### config.mk
export PLATFORM = asap7
export DESIGN_NAME = mul_div_unit
export DESIGN_NICKNAME = d
export VERILOG_FILES = /design/src/rtl/mdu_pkg.sv /design/src/rtl/mdu_divider.sv /design/src/rtl/mul_div_unit.sv
export SDC_FILE = /design/constraint.sdc
export NUM_CORES = 2
export LEC_CHECK = 0
export BUFFER_PORTS_ARGS = -buffer_cell BUFx2_ASAP7_75t_R
export CAP_MARGIN = 30
export CORE_MARGIN = 1.2
export CORE_UTILIZATION = 60
export CORNER = BC
export DETAILED_ROUTE_END_ITERATION = 6
export PLACE_DENSITY = 0.79
export SLEW_MARGIN = 10
export SYNTH_ARGS = -nofsm -noshare
export SYNTH_HDL_FRONTEND = slang
export SYNTH_HIERARCHICAL = 1
export SYNTH_MINIMUM_KEEP_SIZE = 0
export SYNTH_SLANG_ARGS = --single-unit
### constraint.sdc
# times in ps, capacitances in fF
create_clock -name CLK -period 1348 [get_ports CLK]
set_clock_uncertainty 15 [all_clocks]
set_input_delay 202.2 -clock CLK [delete_from_list [all_inputs] [get_ports CLK]]
set_output_delay 202.2 -clock CLK [all_outputs]
set_load 1 [all_outputs]
### src/rtl/mdu_pkg.sv
// Shared definitions for the multiply/divide unit: op codes, FSM states, latencies.
// Latency: n/a (types and constants only).
// Backpressure: n/a.
package mdu_pkg;

    typedef enum logic [1:0] {
        OP_MULT  = 2'b00,
        OP_MULTU = 2'b01,
        OP_DIV   = 2'b10,
        OP_DIVU  = 2'b11
    } op_e;

    typedef enum logic [2:0] {
        IDLE = 3'd0,
        MUL  = 3'd1,
        DIV  = 3'd2,
        FIX  = 3'd3,
        DONE = 3'd4
    } state_e;

    // Cycles from the accept edge to the cycle in which done is high.
    localparam int MUL_DONE_LATENCY = 2;

    function automatic int div_done_latency(input int width);
        return width + 2;
    endfunction

    // op[0] clear selects the two's-complement flavour of either operation.
    function automatic logic is_signed_op(input logic [1:0] op);
        return ~op[0];
    endfunction

    // op[1] set selects division.
    function automatic logic is_div_op(input logic [1:0] op);
        return op[1];
    endfunction

endpackage

### src/rtl/mdu_divider.sv
// Radix-2 restoring divider on unsigned magnitudes, one quotient bit per cycle.
// Latency: DATA_WIDTH cycles after start; done is high during the final iteration.
// Backpressure: none; start is assumed only while idle and restarts the divider.
module mdu_divider
    import mdu_pkg::*;
#(
    parameter int DATA_WIDTH = 32
) (
    input  logic                  CLK,
    input  logic                  RST,
    input  logic                  start,
    input  logic [DATA_WIDTH-1:0] dividend,
    input  logic [DATA_WIDTH-1:0] divisor,
    output logic                  busy,
    output logic                  done,
    output logic [DATA_WIDTH-1:0] quotient,
    output logic [DATA_WIDTH-1:0] remainder
);

    localparam int W  = DATA_WIDTH;
    localparam int CW = (W > 1) ? $clog2(W) : 1;

    logic [W-1:0]  rem_q;
    logic [W-1:0]  quo_q;
    logic [W-1:0]  dsr_q;
    logic [CW-1:0] cnt_q;
    logic          busy_q;

    logic [W:0]    shifted;
    logic [W:0]    diff;
    logic          fits;

    // Trial subtraction of the divisor from the partial remainder with the next dividend bit.
    always_comb begin
        shifted = {rem_q, quo_q[W-1]};
        diff    = shifted - {1'b0, dsr_q};
        fits    = ~diff[W];
    end

    // Load operands on start, then retire one quotient bit per cycle.
    always_ff @(posedge CLK or negedge RST) begin
        if (!RST) begin
            rem_q  <= '0;
            quo_q  <= '0;
            dsr_q  <= '0;
            cnt_q  <= '0;
            busy_q <= 1'b0;
        end else if (start) begin
            rem_q  <= '0;
            quo_q  <= dividend;
            dsr_q  <= divisor;
            cnt_q  <= '0;
            busy_q <= 1'b1;
        end else if (busy_q) begin
            rem_q  <= fits ? diff[W-1:0] : shifted[W-1:0];
            quo_q  <= {quo_q[W-2:0], fits};
            cnt_q  <= cnt_q + 1'b1;
            if (done) begin
                busy_q <= 1'b0;
            end
        end
    end

    // Final iteration in progress: results settle at the end of this cycle.
    assign done      = busy_q && (cnt_q == CW'(W - 1));
    assign busy      = busy_q;
    assign quotient  = quo_q;
    assign remainder = rem_q;

endmodule

### src/rtl/mul_div_unit.sv
// Signed/unsigned multiply and divide unit with HI/LO results; divider present only with MDU_DIV_EN.
// Latency: done 2 cycles after accept for multiply, DATA_WIDTH+2 for divide (2 without MDU_DIV_EN).
// Backpressure: start is accepted only in IDLE; starts while busy are dropped, not queued.
module mul_div_unit
    import mdu_pkg::*;
#(
    parameter int DATA_WIDTH = 32
) (
    input  logic                  CLK,
    input  logic                  RST,
    input  logic                  start,
    input  logic [1:0]            op,
    input  logic [DATA_WIDTH-1:0] A,
    input  logic [DATA_WIDTH-1:0] B,
    output logic                  busy,
    output logic                  done,
    output logic [DATA_WIDTH-1:0] HI_res,
    output logic [DATA_WIDTH-1:0] LO_res,
    output logic                  div_by_zero
);

    localparam int W = DATA_WIDTH;

    state_e         state_q;
    state_e         state_d;

    logic [W-1:0]   a_q;
    logic [W-1:0]   b_q;
    logic [1:0]     op_q;
    logic           accept;

    logic [2*W-1:0] ext_a;
    logic [2*W-1:0] ext_b;
    logic [2*W-1:0] product;

    logic [W-1:0]   hi_q;
    logic [W-1:0]   lo_q;
    logic           dbz_q;
    logic [W-1:0]   hi_d;
    logic [W-1:0]   lo_d;
    logic           dbz_d;
    logic           load_res;

    assign accept = start && (state_q == IDLE);

`ifdef MDU_DIV_EN
    logic         div_start;
    logic         div_busy;
    logic         div_done;
    logic [W-1:0] div_quo;
    logic [W-1:0] div_rem;
    logic         a_in_neg;
    logic         b_in_neg;
    logic [W-1:0] a_mag;
    logic [W-1:0] b_mag;

    // Divider works on magnitudes taken from the live inputs at the accept edge.
    always_comb begin
        a_in_neg  = is_signed_op(op) && A[W-1];
        b_in_neg  = is_signed_op(op) && B[W-1];
        a_mag     = a_in_neg ? -A : A;
        b_mag     = b_in_neg ? -B : B;
        div_start = accept && is_div_op(op);
    end

    mdu_divider #(
        .DATA_WIDTH (W)
    ) u_divider (
        .CLK       (CLK),
        .RST       (RST),
        .start     (div_start),
        .dividend  (a_mag),
        .divisor   (b_mag),
        .busy      (div_busy),
        .done      (div_done),
        .quotient  (div_quo),
        .remainder (div_rem)
    );
`endif

    // FSM state register.
    always_ff @(posedge CLK or negedge RST) begin
        if (!RST) begin
            state_q <= IDLE;
        end else begin
            state_q <= state_d;
        end
    end

    // FSM next state: every operation ends in a single DONE cycle.
    always_comb begin
        state_d = state_q;
        case (state_q)
            IDLE: begin
                if (start) begin
`ifdef MDU_DIV_EN
                    state_d = is_div_op(op) ? DIV : MUL;
`else
                    state_d = MUL;
`endif
                end
            end
            MUL:  state_d = DONE;
`ifdef MDU_DIV_EN
            DIV: begin
                if (div_done) begin
                    state_d = FIX;
                end else if (!div_busy) begin
                    // Divider dropped out unexpectedly; abandon rather than hang.
                    state_d = IDLE;
                end
            end
            FIX:  state_d = DONE;
`endif
            DONE: state_d = IDLE;
            default: state_d = IDLE;
        endcase
    end

    // Operand capture at accept so later input changes cannot disturb the operation.
    always_ff @(posedge CLK or negedge RST) begin
        if (!RST) begin
            a_q  <= '0;
            b_q  <= '0;
            op_q <= 2'b00;
        end else if (accept) begin
            a_q  <= A;
            b_q  <= B;
            op_q <= op;
        end
    end

    // Full-width product of the operands, sign- or zero-extended by op.
    always_comb begin
        ext_a   = is_signed_op(op_q) ? {{W{a_q[W-1]}}, a_q} : {{W{1'b0}}, a_q};
        ext_b   = is_signed_op(op_q) ? {{W{b_q[W-1]}}, b_q} : {{W{1'b0}}, b_q};
        product = ext_a * ext_b;
    end

    // Result selection for the transition into DONE; divides without a divider hold HI/LO.
    always_comb begin
        hi_d  = hi_q;
        lo_d  = lo_q;
        dbz_d = 1'b0;
        case (state_q)
            MUL: begin
                if (!is_div_op(op_q)) begin
                    hi_d = product[2*W-1:W];
                    lo_d = product[W-1:0];
                end
            end
`ifdef MDU_DIV_EN
            FIX: begin
                if (b_q == '0) begin
                    hi_d  = a_q;
                    lo_d  = '1;
                    dbz_d = 1'b1;
                end else if (is_signed_op(op_q)) begin
                    // Quotient truncates toward zero; remainder follows the dividend's sign.
                    // MIN / -1 lands on MIN naturally since -MIN == MIN in W bits.
                    lo_d = (a_q[W-1] ^ b_q[W-1]) ? -div_quo : div_quo;
                    hi_d = a_q[W-1] ? -div_rem : div_rem;
                end else begin
                    lo_d = div_quo;
                    hi_d = div_rem;
                end
            end
`endif
            default: begin
                hi_d  = hi_q;
                lo_d  = lo_q;
                dbz_d = 1'b0;
            end
        endcase
    end

    assign load_res = (state_d == DONE) && (state_q != DONE);

    // HI/LO registers change only on entry to DONE and hold until the next completion.
    always_ff @(posedge CLK or negedge RST) begin
        if (!RST) begin
            hi_q  <= '0;
            lo_q  <= '0;
            dbz_q <= 1'b0;
        end else if (load_res) begin
            hi_q  <= hi_d;
            lo_q  <= lo_d;
            dbz_q <= dbz_d;
        end
    end

    assign busy        = (state_q != IDLE);
    assign done        = (state_q == DONE);
    assign HI_res      = hi_q;
    assign LO_res      = lo_q;
    assign div_by_zero = dbz_q;

endmodule

==> results.txt <==
In the post-synthesis netlist, the biggest area contributors are FAx1_ASAP7_75t_R, INVx1_ASAP7_75t_R, NOR2x1_ASAP7_75t_R, XNOR2x2_ASAP7_75t_R, DFFASRHQNx1_ASAP7_75t_R. The worst hold path belongs to the class reg2reg. The number of synthesized register bits is 132, and the number of cells on the worst reg-to-reg path is 29.

The start-to-end type of the worst setup path was reg2reg. Setup violations remaining at the end of the flow were counted as 0. No sink is reached through more buffers than the 2 on the longest clock path. The run gives 1217 ps as the data arrival at the endpoint of the critical path. The HPWL after detailed placement is 14400 µm. Setup repair after global routing left no endpoint under its margin. For hold timing, the worst endpoint is LO_res[0]. The worst slew slack as a fraction of its limit was 0.141. The die is 37.5 µm tall.

The worst setup path is captured at a flop. The number of instances in the placed design was 7178. The routed design could run at a clock period as short as 1179 ps.

The Yosys step of the flow raised 32 warnings. The hold violation count in the final report is 0, and the total length of routed M4 wires is 3720 µm. The portion of synthesized cell area occupied by the leading cell type was 0.341; the clock transition at the registers of the reported paths was 10 ps.

The synthesized instance count came out at 6838. The most numerous cell type found on the critical path is FAx1_ASAP7_75t_R. Count of antenna-violating nets left after detailed routing: 0.

The worst register-to-register path begins at a_q[31]. The number of resized instances in the post-cts repair step is 0, and the mean instance size in the synthesized netlist is 0.108 µm². The worst hold path depth works out to 1. Dividing the detail-routed wire length by the instance count gives 2.38 µm.

For this design, the slowest cell found on the critical path is FAx1_ASAP7_75t_R. The via count of the first global-routing pass came out at 48625. Timing would allow up to 0.848 GHz.

The total grt overflow came out at 0. The max-capacitance violation count is 0, and the via count normalized by instance count is 7.01. The floorplan step defined a die boundary enclosing 0.00141 mm². The sequential area share after synthesis is 0.0676. Entering global routing, the biggest net connects 72 pins. The area growth from synthesis to layout is 2.18%.

The logs give 740 µm² for the area of the mapped netlist and 0 for the number of hold-repair buffers added at the cts stage. The number of pins with negative max-slew slack in the final report is 0, and the insertion delay to the later sink of the worst-skew pair is 70 ps. The share of final-layout standard cells stronger than drive strength 1 is 0.219, and the number of ports placed on the die boundary is 136.

The run finished with clean final reports. Excluding fillers, the count of instances in the completed layout stands at 7210. The net count reported at finish is 8181, and the largest driver fanout on the critical path is 15. Row generation in the floorplan step produced 129 rows. After the first detailed-routing iteration, the DRC count stood at 1633. For the clock sink total, the log shows 132. The setup total negative slack is 0 ps, and the overall routing resource usage is 0.152. Quantity of I/O buffers inserted on ports: 134. For the starting density of the core, the log shows 0.606. TritonCTS built the clock tree. Number of levels in the clock H-tree: 4.

The tools report the cell at the root of the clock tree as BUFx8_ASAP7_75t_R. For the remaining design rule violation count, the log shows 0. The tools report the detailed-routing iteration count for the pre-antenna-repair pass as 4. The die width is 37.5 µm, and the share of the clock period used by the worst path is 0.874. In this run the post-CTS setup repair buffer count came out at 0. The tools report the distinct cell type count of the synthesized netlist as 37. In the detailed route, the total length drawn on M3 is 8240 µm. The startpoint identified for the worst hold timing path is LO_res[0].

STA puts the critical path data required time at 1386 ps. The total via count after detailed routing was 50540. Signal routing reaches up to M7. The wire length reported by the detailed router was 17100 µm. The startpoint kind of the worst setup timing path is a flop.

Buffers inserted during clock tree synthesis total 17. Library cell occupying the most area in the post-synthesis netlist: FAx1_ASAP7_75t_R. The fraction of the core area covered by cells at the end of the flow was 0.620; the maximum single-stage delay on the critical path was 141 ps. The first global-routing pass estimated 26700 µm of wire.

At the pin with the least slew margin, the transition time is 275 ps. For the M2 wire length, the log shows 4740 µm. The repair_antennas step left the layout with diodes totalling 0. The hold slack was 24.5 ps; the final weighted congestion of routability-driven global placement was 0.685. Across all register-to-register paths, the minimum setup slack is 169 ps. The floorplan step defined a core boundary enclosing 0.00122 mm². In this run the critical register-to-register path is captured at HI_res[31].
## worst max-delay path, delay by kind of cell, from the launching register on
| kind | cells | cell delay, ps |
|---|---|---|
| adder cells (fa/ha/maj) | 15 | 647 |
| buffers and inverters | 6 | 194 |
| AND/OR/NAND/NOR | 2 | 114 |
| XOR/XNOR | 3 | 89 |
| AO/OA/AOI/OAI | 3 | 45 |
| flip-flops | 1 | 43 |
## layout make-up
type                       count  area, µm²
fill                        6275        464
clock buffer                  24       6.24
tie                          133       5.82
inverter                    2269       99.3
multi-input combinational   4104        566
timing repair buffer         218       18.5
tap                          323       9.42
clock inverter                 7      0.569
sequential                   132       50.0
## routing by layer
metal,vias up,track usage
M5,26,0.0247
M3,4864,0.300
M4,401,0.0764
M1,16251,-
M7,-,0.000789
M6,7,0.000484
M2,28991,0.346
## worst max-delay path by stage
stage	start	slack, ps	to
5_1_grt	a_q[31]	143	HI_res[31]
2_1_floorplan	op_q[0]	230	HI_res[31]
3_5_place_dp	a_q[31]	188	HI_res[31]
4_1_cts	a_q[31]	180	HI_res[31]
6_report	a_q[31]	169	HI_res[31]
3_3_place_gp	a_q[31]	209	HI_res[31]
## cell usage after synthesis
cell	count
AND2x2_ASAP7_75t_R	118
AND3x1_ASAP7_75t_R	60
AND3x2_ASAP7_75t_R	2
AND4x1_ASAP7_75t_R	12
AND5x1_ASAP7_75t_R	6
AO21x1_ASAP7_75t_R	117
AO221x1_ASAP7_75t_R	3
AO22x1_ASAP7_75t_R	3
AO32x1_ASAP7_75t_R	3
AOI211x1_ASAP7_75t_R	4
AOI21x1_ASAP7_75t_R	28
BUFx2_ASAP7_75t_R	324
BUFx3_ASAP7_75t_R	4
BUFx6f_ASAP7_75t_R	3
DFFASRHQNx1_ASAP7_75t_R	132
FAx1_ASAP7_75t_R	1237
INVx1_ASAP7_75t_R	2268
INVx2_ASAP7_75t_R	1
MAJx2_ASAP7_75t_R	191
NAND2x1_ASAP7_75t_R	88
NAND3x1_ASAP7_75t_R	3
NOR2x1_ASAP7_75t_R	1109
NOR3x1_ASAP7_75t_R	8
OA211x2_ASAP7_75t_R	13
OA21x2_ASAP7_75t_R	124
OA22x2_ASAP7_75t_R	4
OA31x2_ASAP7_75t_R	3
OAI21x1_ASAP7_75t_R	43
OAI22x1_ASAP7_75t_R	6
OR2x2_ASAP7_75t_R	152
OR3x1_ASAP7_75t_R	108
OR4x1_ASAP7_75t_R	9
TIEHIx1_ASAP7_75t_R	1
TIELOx1_ASAP7_75t_R	1
XNOR2x1_ASAP7_75t_R	3
XNOR2x2_ASAP7_75t_R	429
XOR2x2_ASAP7_75t_R	218
## cell families (layout without fill, tap and decap cells)
logic type                 Yosys count  in the layout  synth area share
AOI/OAI and AO/OA                  351            351            0.0496
adders and majority gates         1428           1428             0.375
xor gates and xnor gates           650            650             0.141
other                                2            133          0.000118
and+or+nand+nor                   1675           1675             0.200
DFF                                132            132            0.0676
buffers and inverters             2600           2518             0.167
## registers in the layout (all words and copies together), names as in the netlist
name and cells:
HI_res 32, LO_res 32, a_q 32, b_q 32, op_q 2, state_q 2
## stage by stage
step / worst slack (ps) / cell area (µm²)
final: 169 / 756
after global routing: 143 / 756
after CTS: 180 / 756
after detailed placement: 188 / 749
after global placement: 209 / 748
after floorplan: 230 / 746
## placed cells by master, fill, tap and decap left out, drive strengths merged, types with 8 or more instances in the layout
cell type	count
XNOR2	432
BUF	242
OA21	124
DFFASRHQN	132
AND2	118
AO21	117
MAJ	191
AND4	12
TIEHI	132
OAI21	43
NOR3	8
INV	2276
NAND2	88
OR2	152
XOR2	218
NOR2	1109
OA211	13
OR3	108
AOI21	28
AND3	62
FA	1237
OR4	9
Power is left out: the tool's default activity adds up to more than one toggle a clock period on the data nets, which glitch-free logic cannot reach.
